## src/rtl/sequence_monitor_pkg.sv

```systemverilog
// Shared types and default widths for the sequence monitor slice.
package seq_mon_pkg;

    typedef enum logic [1:0] {
        IDLE  = 2'd0,
        SEED  = 2'd1,
        TRACK = 2'd2,
        LOST  = 2'd3
    } seq_mon_state_e;

    localparam int DATA_W_DEF = 8;
    localparam int CNT_W_DEF  = 16;
    localparam int HIST_DEPTH = 4;

endpackage

```

## src/rtl/sequence_monitor_sat_counter.sv

```systemverilog
// Saturating up-counter with synchronous clear; clear wins over increment.
module sat_counter #(
    parameter int W = 16
) (
    input  logic         clk,
    input  logic         rst_n,
    input  logic         clr,
    input  logic         inc,
    output logic [W-1:0] q
);

    logic [W-1:0] cnt_q;
    logic [W-1:0] cnt_d;

    always_comb begin
        cnt_d = cnt_q;
        if (clr) begin
            cnt_d = '0;
        end else if (inc && (cnt_q != {W{1'b1}})) begin
            cnt_d = cnt_q + {{(W-1){1'b0}}, 1'b1};
        end
    end

    always_ff @(posedge clk or negedge rst_n) begin
        if (!rst_n) begin
            cnt_q <= '0;
        end else begin
            cnt_q <= cnt_d;
        end
    end

    assign q = cnt_q;

endmodule

```

## src/rtl/sequence_monitor.sv

```systemverilog
// Checks a generator stream against an arithmetic progression and keeps lock/error status.
// Optional mismatch history buffer is built when SEQ_MON_HIST_EN is defined.
//
// state | meaning
// IDLE  | disarmed, beats ignored
// SEED  | armed, waiting for the first beat to seed the expected value
// TRACK | locked, every beat compared against exp_data
// LOST  | too many consecutive mismatches, beats ignored until start/stop
module sequence_monitor
    import seq_mon_pkg::*;
#(
    parameter int DATA_W   = DATA_W_DEF,
    parameter int CNT_W    = CNT_W_DEF,
    parameter int MAX_MISS = 3
) (
    input  logic              clk,
    input  logic              rst_n,
    input  logic              start,
    input  logic              stop,
    input  logic              in_valid,
    input  logic [DATA_W-1:0] in_data,
    input  logic [DATA_W-1:0] step,
    output logic [1:0]        state_o,
    output logic              seq_locked,
    output logic [DATA_W-1:0] exp_data,
    output logic [CNT_W-1:0]  match_cnt,
    output logic [CNT_W-1:0]  err_cnt,
    output logic              err_pulse
`ifdef SEQ_MON_HIST_EN
    ,
    input  logic [1:0]        hist_idx,
    output logic [DATA_W-1:0] hist_data,
    output logic [2:0]        hist_cnt
`endif
);

    localparam logic [3:0] MAX_MISS_L = MAX_MISS[3:0];

    seq_mon_state_e    state_q, state_d;
    logic [DATA_W-1:0] exp_q, exp_d;
    logic [3:0]        miss_run_q, miss_run_d;
    logic              err_pulse_q, err_pulse_d;
    logic              seq_locked_q, seq_locked_d;

    logic clr_cnt, beat_ok, beat_seed, beat_match, beat_miss, lost_hit;

    // stop beats start beats in_valid
    assign clr_cnt    = !stop && start;
    assign beat_ok    = !stop && !start && in_valid;
    assign beat_seed  = beat_ok && (state_q == SEED);
    assign beat_match = beat_ok && (state_q == TRACK) && (in_data == exp_q);
    assign beat_miss  = beat_ok && (state_q == TRACK) && (in_data != exp_q);
    assign lost_hit   = beat_miss && ((miss_run_q + 4'd1) == MAX_MISS_L);

    always_ff @(posedge clk or negedge rst_n) begin
        if (!rst_n) begin
            state_q      <= IDLE;
            exp_q        <= '0;
            miss_run_q   <= '0;
            err_pulse_q  <= 1'b0;
            seq_locked_q <= 1'b0;
        end else begin
            state_q      <= state_d;
            exp_q        <= exp_d;
            miss_run_q   <= miss_run_d;
            err_pulse_q  <= err_pulse_d;
            seq_locked_q <= seq_locked_d;
        end
    end

    always_comb begin
        state_d = state_q;
        if (stop) begin
            state_d = IDLE;
        end else if (start) begin
            state_d = SEED;
        end else if (beat_seed) begin
            state_d = TRACK;
        end else if (lost_hit) begin
            state_d = LOST;
        end
    end

    always_comb begin
        exp_d        = exp_q;
        miss_run_d   = miss_run_q;
        err_pulse_d  = beat_miss;
        seq_locked_d = (state_d == TRACK);
        if (clr_cnt) begin
            miss_run_d = '0;
        end else if (beat_seed) begin
            exp_d = in_data + step;
        end else if (beat_match) begin
            exp_d      = exp_q + step;
            miss_run_d = '0;
        end else if (beat_miss) begin
            exp_d      = in_data + step;
            miss_run_d = miss_run_q + 4'd1;
        end
    end

    sat_counter #(.W(CNT_W)) u_match_cnt (
        .clk   (clk),
        .rst_n (rst_n),
        .clr   (clr_cnt),
        .inc   (beat_match),
        .q     (match_cnt)
    );

    sat_counter #(.W(CNT_W)) u_err_cnt (
        .clk   (clk),
        .rst_n (rst_n),
        .clr   (clr_cnt),
        .inc   (beat_miss),
        .q     (err_cnt)
    );

    assign state_o    = state_q;
    assign seq_locked = seq_locked_q;
    assign exp_data   = exp_q;
    assign err_pulse  = err_pulse_q;

`ifdef SEQ_MON_HIST_EN
    logic [DATA_W-1:0] hist_mem_q [HIST_DEPTH];
    logic [DATA_W-1:0] hist_mem_d [HIST_DEPTH];
    logic [1:0]        wr_ptr_q, wr_ptr_d;
    logic [2:0]        hist_cnt_q, hist_cnt_d;
    logic [1:0]        rd_ptr;

    always_comb begin
        hist_mem_d = hist_mem_q;
        wr_ptr_d   = wr_ptr_q;
        hist_cnt_d = hist_cnt_q;
        if (clr_cnt) begin
            for (int i = 0; i < HIST_DEPTH; i++) hist_mem_d[i] = '0;
            wr_ptr_d   = '0;
            hist_cnt_d = '0;
        end else if (beat_miss) begin
            hist_mem_d[wr_ptr_q] = in_data;
            wr_ptr_d             = wr_ptr_q + 2'd1;
            if (hist_cnt_q != 3'd4) hist_cnt_d = hist_cnt_q + 3'd1;
        end
    end

    always_ff @(posedge clk or negedge rst_n) begin
        if (!rst_n) begin
            for (int i = 0; i < HIST_DEPTH; i++) hist_mem_q[i] <= '0;
            wr_ptr_q   <= '0;
            hist_cnt_q <= '0;
        end else begin
            hist_mem_q <= hist_mem_d;
            wr_ptr_q   <= wr_ptr_d;
            hist_cnt_q <= hist_cnt_d;
        end
    end

    // wr_ptr points at the next free slot, so newest sits one behind it
    assign rd_ptr    = wr_ptr_q - 2'd1 - hist_idx;
    assign hist_data = hist_mem_q[rd_ptr];
    assign hist_cnt  = hist_cnt_q;
`endif

endmodule

```

## config.mk

```make
export PLATFORM = asap7
export DESIGN_NAME = sequence_monitor
export DESIGN_NICKNAME = d
export VERILOG_FILES = /design/src/rtl/sequence_monitor_pkg.sv /design/src/rtl/sequence_monitor_sat_counter.sv /design/src/rtl/sequence_monitor.sv
export SDC_FILE = /design/constraint.sdc
export NUM_CORES = 1
export LEC_CHECK = 0
export ABC_AREA = 1
export BUFFER_PORTS_ARGS = -buffer_cell BUFx4_ASAP7_75t_R
export CAP_MARGIN = 20
export CORE_MARGIN = 1
export CORE_UTILIZATION = 25
export CORNER = TC
export DETAILED_ROUTE_END_ITERATION = 8
export GPL_ROUTABILITY_DRIVEN = 0
export SLEW_MARGIN = 20
export SYNTH_ARGS = -nofsm -noshare
export SYNTH_HDL_FRONTEND = slang
export SYNTH_SLANG_ARGS = --single-unit
```

## constraint.sdc

```tcl
# times in ps, capacitances in fF
create_clock -name clk -period 950 [get_ports clk]
set_input_delay 190 -clock clk [delete_from_list [all_inputs] [get_ports clk]]
set_output_delay 190 -clock clk [all_outputs]
set_load 5 [all_outputs]
```

=== Yosys cells after proc, flatten, opt, wreduce, memory -nomap -nowiden ===
Index checks and enable logic that the tools add are counted.

* Output and inout port bits: 44
* Flip-flop bits (word level): 48
* Bits of input ports: 21

* Muxes and demuxes: 15
* Add/sub/neg operators: 5
* Bitwise gates (word level): 1
* Reductions and logical operators: 18
* Eq/ne operators: 9

{| class="wikitable"
|+ Operator list
! operator !! count
|-
| $mux W16 || 4
|-
| $add A16 B1 Y16 const B || 2
|-
| $ne A16 B16 Y1 const B || 2
|-
| $mux W8 || 3
|-
| $add A8 B8 Y8 || 2
|-
| $mux W4 || 4
|-
| $logic_and A1 B1 Y1 || 10
|-
| $eq A8 B8 Y1 || 1
|-
| $mux W2 || 4
|-
| $ne A8 B8 Y1 || 1
|-
| $reduce_bool A3 Y1 || 2
|-
| $add A4 B1 Y4 const B || 1
|-
| $eq A2 B2 Y1 const B || 2
|-
| $eq A4 B2 Y1 const B || 1
|-
| $reduce_and A2 Y1 || 2
|-
| $reduce_bool A2 Y1 || 2
|-
| $eq A2 B1 Y1 const B || 1
|-
| $logic_not A1 Y1 || 2
|-
| $ne A2 B2 Y1 const B || 1
|-
| $not A1 Y1 || 1
|}

=== Logic depth before layout (Yosys ltp) ===
Gate-level depths: netlist of run 1.

* Depth in word-level cells: 11
* Depth in mapped cells: 10
* Depth with buffers taken out: 10

=== By module ===
A second synthesis of run 1 with hierarchy kept.

* Cells, all modules: 434
* Area, all modules: 57.547 µm²

{| class="wikitable"
|+ Modules (own cells, without submodules)
! module !! cells an instance !! instances !! area each (µm²) !! sequential area each (µm²)
|-
| sat_counter || 142 || 2 || 18.852 || 6.065
|-
| sequence_monitor || 150 || 1 || 19.843 || 6.065
|}

=== Worst setup path after synthesis of run 1 ===
OpenSTA, ideal clock, no wires.

* Kind: input to register
* Start: input start
* End: register u_match_cnt.cnt_q[0], in the netlist u_match_cnt.q[0]
* Required time: 926.0 ps
* Arrival time: 396.4 ps
* Cell stages on the path: 8
* Library setup time: 24.0 ps
* Path buffers: 1
* Path slack: 529.6 ps
* Path through: INVx1 > NOR2x2 > NOR2x1 > INVx1 > NOR3x1 > BUFx2 > OAI21x1 > NAND2x2

* Word-level cells in the longest chain between the ends: 7
* Elaborated cells between the ends (all ways): 9
* Classes of those cells: 1 x mux; 8 x reduce/logical

{| class="wikitable"
|+ RTL lines
! element !! RTL line !! text
|-
| from (decl) || sequence_monitor.sv:18 || <nowiki>input logic start,</nowiki>
|-
| $logic_not A1 Y1 || sequence_monitor.sv:49 || <nowiki>assign beat_ok = !stop && !start && in_valid;</nowiki>
|-
| $logic_and A1 B1 Y1 (2 in a row) || sequence_monitor.sv:49 ||
|-
| $logic_and A1 B1 Y1 (2 in a row) || sequence_monitor.sv:51 || <nowiki>assign beat_match = beat_ok && (state_q == TRACK) && (in_data == exp_q);</nowiki>
|-
| $logic_and A1 B1 Y1 || sequence_monitor_sat_counter.sv:19 || <nowiki>end else if (inc && (cnt_q != {W{1'b1}})) begin</nowiki>
|-
| $reduce_bool A2 Y1 (no source line) || -- ||
|-
| to (signal assigned) || sequence_monitor_sat_counter.sv:28 || <nowiki>cnt_q <= cnt_d;</nowiki>
|-
| to (decl) || sequence_monitor_sat_counter.sv:12 || <nowiki>logic [W-1:0] cnt_q;</nowiki>
|}

Several ways; a longest one is shown, not always the timed one.
A chain may end at the register's enable or synchronous reset.

=== Final worst setup path of run 1 ===
* Start: register u_err_cnt.cnt_q[10], in the netlist u_err_cnt.q[10]
* End: output err_cnt[10]

{| class="wikitable"
|+ RTL lines
! element !! RTL line !! text
|-
| from (decl) || sequence_monitor_sat_counter.sv:12 ||
|-
| from (signal assigned) || sequence_monitor_sat_counter.sv:28 ||
|-
| to (decl) || sequence_monitor.sv:27 || <nowiki>output logic [CNT_W-1:0] err_cnt,</nowiki>
|}

No word-level cell between the ends.

==> flow_summary.ini, run 1 <==
[sta]
hold_slack_ps = 55.5
final-setup-viol-count = 0
skew_ps = 3.76
slew_headroom_pct = 55.1
worst_pin_slew_ps = 144
finalCritPeriodShare_pct = 43.7
fmax_mhz = 2410
finalSetupTns_ps = 0
period_needed_ps = 415
rsz0062_at_grt = no
drv_slew = 0
hold_viol = 0

[detailed_routing]
routed_wl_mm = 1.06
vias = 3537
drc_errors = 0
drtIter0Drc = 40
drt_pass1_iterations = 3
wl_per_cell_um = 1.72
vias_per_cell = 5.74
drtAntennaViolNets = 0

[synthesis]
ys_ff_latch = 48
syn-mean-instance-area_um2 = 0.135
yosysTopAreaCell = DFFASRHQNx1
synth_top_area_share_pct = 34.2
ys_types = 31
yosysWarningCount = 1
ys_top_cells_by_area = DFFASRHQNx1 (34%), OAI21x1 (7.9%), XOR2x2 (6.9%), NAND2x1 (6.9%), NOR2x1 (6.2%)
synth_area_um2 = 53.2
ys_seq_area_share_pct = 34.2
synthCells = 393

[status]
outcome = finished clean

[floorplanning]
io_pins = 65
coreArea_um2 = 208
num_rows = 53
fp.dieH_um = 16.6
start_util_pct = 25.6
dieArea_um2 = 275
die_x_um = 16.6

[min_path]
hold_depth = 1
hold_path.class = reg2reg

[final_layout]
drive_gt1_share_pct = 32.9
seq_area_um2 = 18.2
final_nets = 532
fillers = 972
syn_to_final_growth_pct = 23.3
antenna_cells = 0
fin_cells = 616
multiInputGateArea_um2 = 31.2

[setup_path]
slowest_delay_ps = 96
worst_setup_path_start_kind = register
worstSetupPathType = reg2out
cp_slowest_cell = DFFASRHQNx1
crit_arrival_ps = 225
path_cells = INVx1 > BUFx4
cp_max_fo = 6
required_ps = 760
cp-end-kind = output pin
worst-r2r-cell-count = 9

[pwr]
combinationalPowerShare_pct = 43.3
p_seq_share_pct = 33.5
p_sw_share_pct = 41.2
pwr-share-clk_pct = 23.2
p_per_area_nw_per_um2 = 2290
leakage_nw = 50.8
intPower_mw = 0.0884
power.switching_mw = 0.0620
ir_worst_vdd_mv = 0.666

[clocking]
post-cts-setup-buffers = 0
h-tree-depth = 2
cts_sinks = 48
ctsHoldBuffers = 0
clock_path_buffers = 2
cts_root_buf = BUFx4
cts_tree = done
cts_buffers = 5
path_clk_slew_ps = 28
clkLatencyLatePin_ps = 60
cts_resized = 0

[global_routing]
grt_max_degree = 49
grt_pass1_vias = 3603
global_route.overflow_total = 0
grt_pass1_wl_mm = 1.73
grt_use_total_pct = 4.84

[placed_design]
dpl.hpwl_um = 852
io_buffers = 64
post-place-cells = 608

[flow_run]
cap_viol_max_count = 0
[per-layer routing]
metal,share of wire (%),wire (um),vias up,GRT usage (%)
M6,0,0,0,0
M2,39,415,1947,10.4
M4,7.8,83,35,1.94
M3,51,537,145,10.1
M7,0,0,-,0
M5,2.1,22,0,1.09
M1,-,-,1410,-
[area by class of cell]
type,instances,area share (%)
Inverter,65,4.44
Clock inverter,1,0.133
Clock buffer,7,1.16
Tap cell,106,4.71
Multi-Input combinational cell,272,47.6
Timing Repair Buffer,69,11.1
Tie cell,48,3.20
Sequential cell,48,27.7
[stage by stage]
stage | worst slack, ps | total power, mW | util (%) | cell area (um2)
floorplan | 530 | 0.0996 | - | 55.3
global placement | 368 | 0.116 | 30.8 | 64.1
detailed placement | 471 | 0.117 | 31.2 | 64.8
CTS | 531 | 0.152 | 31.6 | 65.6
global route | 525 | 0.157 | 31.6 | 65.6
finish | 535 | 0.150 | 31.6 | 65.6
[path summary, 6_finish.rpt]
check	endpoint	slack, ps	startpoint
worst max-delay path	err_cnt[10]	535	u_err_cnt.q[10]
worst min-delay path	u_err_cnt.q[14]	55	u_err_cnt.q[14]
worst min register to register	u_err_cnt.q[14]	55	u_err_cnt.q[14]
max in group asynchronous	exp_data[6]	767	rst_n
worst max register to register	u_err_cnt.q[4]	613	u_err_cnt.q[1]
min in group asynchronous	u_match_cnt.q[5]	151	rst_n
[sequential cells by signal, summed over array words and instances (netlist names)]
register,flops
exp_data,8
err_pulse,1
u_match_cnt.q,16
seq_locked,1
miss_run_q,4
state_o,2
u_err_cnt.q,16
[cells in the final DEF (no fill, tap or decap), drive strengths merged]
| cell type | n |
|---|---|
| OAI21 | 36 |
| FA | 2 |
| NOR2 | 46 |
| AOI21 | 20 |
| NAND2 | 63 |
| AND5 | 1 |
| INV | 66 |
| OA21 | 12 |
| AND4 | 3 |
| AND2 | 12 |
| AND3 | 12 |
| BUF | 76 |
| NOR3 | 6 |
| XOR2 | 23 |
| XNOR2 | 4 |
| OR2 | 1 |
| NAND3 | 8 |
| DFFASRHQN | 48 |
| OR3 | 6 |
| TIEHI | 48 |
| MAJ | 1 |
| AO32 | 1 |
| AO21 | 15 |
[worst max-delay path, delay by kind of cell (launching register included)]
| family | cells | cell delay [ps] |
|---|---|---|
| flip-flops | 1 | 96 |
| buffers and inverters | 2 | 70 |
[Yosys cell counts]
cell type and number:
AND4x1 3, NOR3x1 6, INVx2 5, XOR2x2 23, NOR2x2 8, NAND3x2 3
NAND3x1 5, OAI21x1 36, AO21x1 15, MAJx2 1, BUFx2 3, FAx1 2
AOI21x1 20, AND5x2 1, BUFx3 1, DFFASRHQNx1 48, OR3x1 6, OA21x2 12
AND3x1 12, NOR2x1 38, XNOR2x2 4, OR2x2 1, AO32x1 1, INVx1 60
AND2x2 12, TIEHIx1 1, BUFx4f 1, BUFx12f 1, NAND2x1 42, BUFx6f 1
NAND2x2 21
[cell families (layout without fill, tap and decap cells)]
family / after synthesis / count (layout) / synth area share (%)
DFF: 48 / 48 / 34.2
adders and majority gates: 3 / 3 / 1.01
other: 1 / 48 / 0.0822
xor gates and xnor gates: 27 / 27 / 8.14
and+or+nand+nor: 158 / 158 / 32.3
AOI/OAI and AO/OA: 84 / 84 / 17.3
buffers and inverters: 72 / 142 / 7.04
[power by group through the flow]
stage,clock network [mW],logic (mW),registers [mW]
3_5_place_dp,0,0.0657,0.0516
5_1_grt,0.0376,0.0683,0.0508
4_1_cts,0.0359,0.0658,0.0504
6_report,0.0348,0.0651,0.0504
2_1_floorplan,0,0.0488,0.0508
3_3_place_gp,0,0.0647,0.0517
No activity file was read; power rests on OpenSTA's default activity.
==> run 2: changes to the inputs <==
clock period = 430 ps   (was 950 ps; I/O delays follow)
==> flow_summary.ini, run 2 (same netlist as run 1, synthesis figures left out) <==
[sta]
rsz0062_at_grt = no
fmax_mhz = 2980
final-setup-viol-count = 0
drv_slew = 0
hold_viol = 0
finalCritPeriodShare_pct = 78.1
period_needed_ps = 336
slew_headroom_pct = 55.5
finalSetupTns_ps = 0
skew_ps = 5.02
worst_pin_slew_ps = 142

[floorplanning]
fp.dieH_um = 16.6
dieArea_um2 = 275
num_rows = 53
coreArea_um2 = 208
die_x_um = 16.6
io_pins = 65
start_util_pct = 25.6

[clocking]
cts_buffers = 5
h-tree-depth = 2
clkLatencyLatePin_ps = 61
cts_sinks = 48
cts_resized = 0
post-cts-setup-buffers = 0
cts_tree = done
path_clk_slew_ps = 29
cts_root_buf = BUFx4
clock_path_buffers = 2
ctsHoldBuffers = 0

[setup_path]
path_buf_inv = 1
required_ps = 475
crit_family = simple AND/OR/NAND/NOR gates
worstSetupPathType = reg2reg
cp_slowest_cell = DFFASRHQNx1
worst_setup_path_start_kind = register
slowest_delay_ps = 77
cp_common_cell = NAND2x2
path_cells = NOR2x2 > NAND2x2 > NOR3x1 > NAND3x2 > NOR2x2 > AOI21x1 > BUFx3 > NAND2x2 > NAND2x2
worst-r2r-cell-count = 9
cp.depth = 9
crit_arrival_ps = 381
cp-end-kind = register
cp_max_fo = 12
reg2reg_setup_slack_ps = 94

[pwr]
power_mw = 0.329
p_per_area_nw_per_um2 = 5040
ir_worst_vdd_mv = 1.41
power.switching_mw = 0.142
intPower_mw = 0.187
combinationalPowerShare_pct = 43.7
p_seq_share_pct = 33.7
p_sw_share_pct = 43.1
pwr-share-clk_pct = 22.7
leakage_nw = 49.8

[final_layout]
final_common_cell = BUFx4
drive_gt1_share_pct = 32.8
antenna_cells = 0
fillers = 951
final_nets = 531
final_cell_mix = BUFx4 (69), INVx1 (60), DFFASRHQNx1 (48), TIEHIx1 (48), NAND2x1 (42)
syn_to_final_growth_pct = 22.5

[flow_run]
cap_viol_max_count = 0

[min_path]
hold_path.class = in2async

[global_routing]
grt_pass1_wl_mm = 1.73
grt_pass1_vias = 3540
grt_max_degree = 49
grt_use_total_pct = 4.87
global_route.overflow_total = 0

[detailed_routing]
drc_errors = 0
wl_per_cell_um = 1.71
drt_pass1_iterations = 4
vias = 3600
drtIter0Drc = 31
vias_per_cell = 5.85
routed_wl_mm = 1.05
drtAntennaViolNets = 0

[placed_design]
dpl.hpwl_um = 838
io_buffers = 64

[status]
outcome = finished clean
-- run 2: worst paths after layout --
kind / start / to
max: u_match_cnt.q[0] / u_match_cnt.q[4]
min: rst_n / u_match_cnt.q[5]
max in group asynchronous: rst_n / exp_data[1]
min in group clk: u_match_cnt.q[14] / u_match_cnt.q[14]
max reg2reg: u_match_cnt.q[0] / u_match_cnt.q[4]
min reg2reg: u_match_cnt.q[14] / u_match_cnt.q[14]
-- run 2: worst register-to-register path: stages, from the launching register on --
cell         delay, ps
DFFASRHQNx1         77
NOR2x2              33
NAND2x2             28
NOR3x1              28
NAND3x2             29
NOR2x2              27
AOI21x1             15
BUFx3               47
NAND2x2             24
NAND2x2             13
-- run 2: final cells by class --
class	instances	area [um2]	area share, %
clock buffer	5	0.510	0.783
clock inverter	3	0.277	0.425
inverter	65	2.92	4.47
multi-input combinational	272	31.2	47.9
sequential	48	18.2	27.9
tap	106	3.09	4.74
tie	48	2.10	3.22
timing repair buffer	68	6.88	10.6
-- run 2: per-layer routing --
metal  track usage [%]  vias up  wire length (um)
M2                10.5     2012               413
M7                   0        -                 0
M1                   -     1408                 -
M5                1.22        0                25
M3                10.1      148               535
M4                1.80       32                78
M6                   0        0                 0
-- run 2: metrics by stage --
stage | setup WS, ps | utilization [%] | hold WS (ps) | instances | cell area, um2
6_report | 94.0 | 31.4 | 43.7 | 615 | 65.2
3_5_place_dp | 53.4 | 31.0 | 56.6 | 607 | 64.4
2_1_floorplan | 113 | - | 54.8 | 440 | 55.3
5_1_grt | 78.5 | 31.4 | 43.7 | 615 | 65.2
4_1_cts | 92.9 | 31.4 | 44.9 | 615 | 65.2
3_3_place_gp | 60.0 | 31.0 | 56.0 | 607 | 64.4
-- run 2: power groups by stage --
stage	Clock, mW	Combinational, mW	Sequential [mW]
CTS	0.0772	0.145	0.111
floorplan	0	0.108	0.112
finish	0.0746	0.144	0.111
global placement	0	0.144	0.113
global route	0.0814	0.151	0.112
detailed placement	0	0.145	0.114
==> run 3: changes to the inputs <==
clock period = 333 ps   (was 430 ps; I/O delays follow)
==> flow_summary.ini, run 3 (same netlist as run 1, synthesis figures left out) <==
[clocking]
cts_resized = 0
cts_sinks = 48
cts_root_buf = BUFx4
clock_path_buffers = 2
cts_tree = done
clkLatencyLatePin_ps = 59
cts_buffers = 5
h-tree-depth = 2
ctsHoldBuffers = 0
post-cts-setup-buffers = 0
path_clk_slew_ps = 27

[setup_path]
r2r_start = u_err_cnt.q[0]
reg2reg_setup_slack_ps = 20
cp-endpoint = u_err_cnt.q[8]
worstSetupPathType = reg2reg
slowest_delay_ps = 81
timing.rr.end = u_err_cnt.q[8]
required_ps = 386
cp_slowest_cell = DFFASRHQNx1
worst-r2r-cell-count = 9
path_cells = NOR2x2 > NAND2x2 > NOR2x2 > NAND3x2 > NOR2x2 > NAND2x1 > OAI21x1 > NAND2x2 > OAI21x1
cp_common_cell = NOR2x2
cp_max_fo = 11
cp-end-kind = register
crit_arrival_ps = 366
worst_setup_path_start_kind = register
critPathLaunch = u_err_cnt.q[0]

[floorplanning]
num_rows = 53
start_util_pct = 25.6
fp.dieH_um = 16.6
die_x_um = 16.6
coreArea_um2 = 208
io_pins = 65
dieArea_um2 = 275

[sta]
hold_viol = 0
fmax_mhz = 3200
finalSetupTns_ps = 0
final-setup-viol-count = 0
setup_slack_ps = 20.5
worst_pin_slew_ps = 126
drv_slew = 0
finalCritPeriodShare_pct = 93.8
rsz0062_at_grt = no
period_needed_ps = 313
skew_ps = 3.85
slew_headroom_pct = 60.5

[final_layout]
syn_to_final_growth_pct = 25.2
fin_area_um2 = 66.6
antenna_cells = 0
final_cell_mix = BUFx4 (69), INVx1 (60), DFFASRHQNx1 (48), TIEHIx1 (48), NAND2x1 (42)
final_nets = 543
fin_cells = 627
drive_gt1_share_pct = 34.4
fillers = 1034
final_common_cell = BUFx4

[placed_design]
post-place-cells = 619
dpl_cell_area_um2 = 65.7
dp_slack_ps = 17.2
io_buffers = 64
dpl.hpwl_um = 837

[global_routing]
grt_use_total_pct = 4.79
grt_pass1_wl_mm = 1.72
grt_max_degree = 49
grt_pass1_vias = 3582
global_route.overflow_total = 0

[pwr]
p_per_area_nw_per_um2 = 6520
leakage_nw = 53.0
ir_worst_vdd_mv = 1.81
power_mw = 0.435

[status]
outcome = finished clean

[detailed_routing]
vias_per_cell = 5.77
routed_wl_mm = 1.05
wl_per_cell_um = 1.67
drtAntennaViolNets = 0
vias = 3615
drt_pass1_iterations = 3
drc_errors = 0
drtIter0Drc = 58

[min_path]
hold_path.class = in2async

[flow_run]
cap_viol_max_count = 0
## run 3: changes by cell type in the layout (fill, tap and decap cells not counted), sizes merged
cell	delta
BUF	+14
INV	-2
## run 3: through the flow
stage	hold slack [ps]	util [%]
4_1_cts	28.5	32.1
5_1_grt	24.6	32.1
6_report	25.9	32.1
2_1_floorplan	45.4	-
3_5_place_dp	56.6	31.6
3_3_place_gp	56.1	31.6
## run 3: final cells by class
cell class                 count  area (um2)  share of cell area (%)
clock buffer                   7       0.860                    1.29
clock inverter                 1      0.0729                   0.109
inverter                      65        2.92                    4.38
multi-input combinational    272        31.2                    46.9
sequential                    48        18.2                    27.3
tap                          106        3.09                    4.64
tie                           48        2.10                    3.15
timing repair buffer          80        8.16                    12.3
## run 3: report_power, final
part / total, mW / switching, mW / internal, mW
sequential: 0.143 / 0.0147 / 0.129
clock: 0.105 / 0.0561 / 0.0486
combinational: 0.187 / 0.104 / 0.0824
## run 3: per-layer routing
layer | track usage (%) | vias to the layer above | wire (um)
M1 | - | 1433 | -
M2 | 10.6 | 2014 | 425
M3 | 9.68 | 137 | 525
M4 | 1.96 | 31 | 78
M5 | 0.990 | 0 | 18
M6 | 0 | 0 | 0
M7 | 0 | - | 0
## run 3: how the worst min path moves through the flow
stage                    startpoint              end  slack, ps
finish                        rst_n   u_err_cnt.q[1]         26
global route                  rst_n   u_err_cnt.q[1]         25
CTS                           rst_n   u_err_cnt.q[1]         29
detailed placement  u_err_cnt.q[14]  u_err_cnt.q[14]         57
global placement    u_err_cnt.q[14]  u_err_cnt.q[14]         56
floorplan                     rst_n        err_pulse         45
## run 3: critical path: cells and delay by family (launching register included)
family | cells | cell delay, ps
compound gates | 2 | 35
flops | 1 | 81
simple gates | 7 | 186
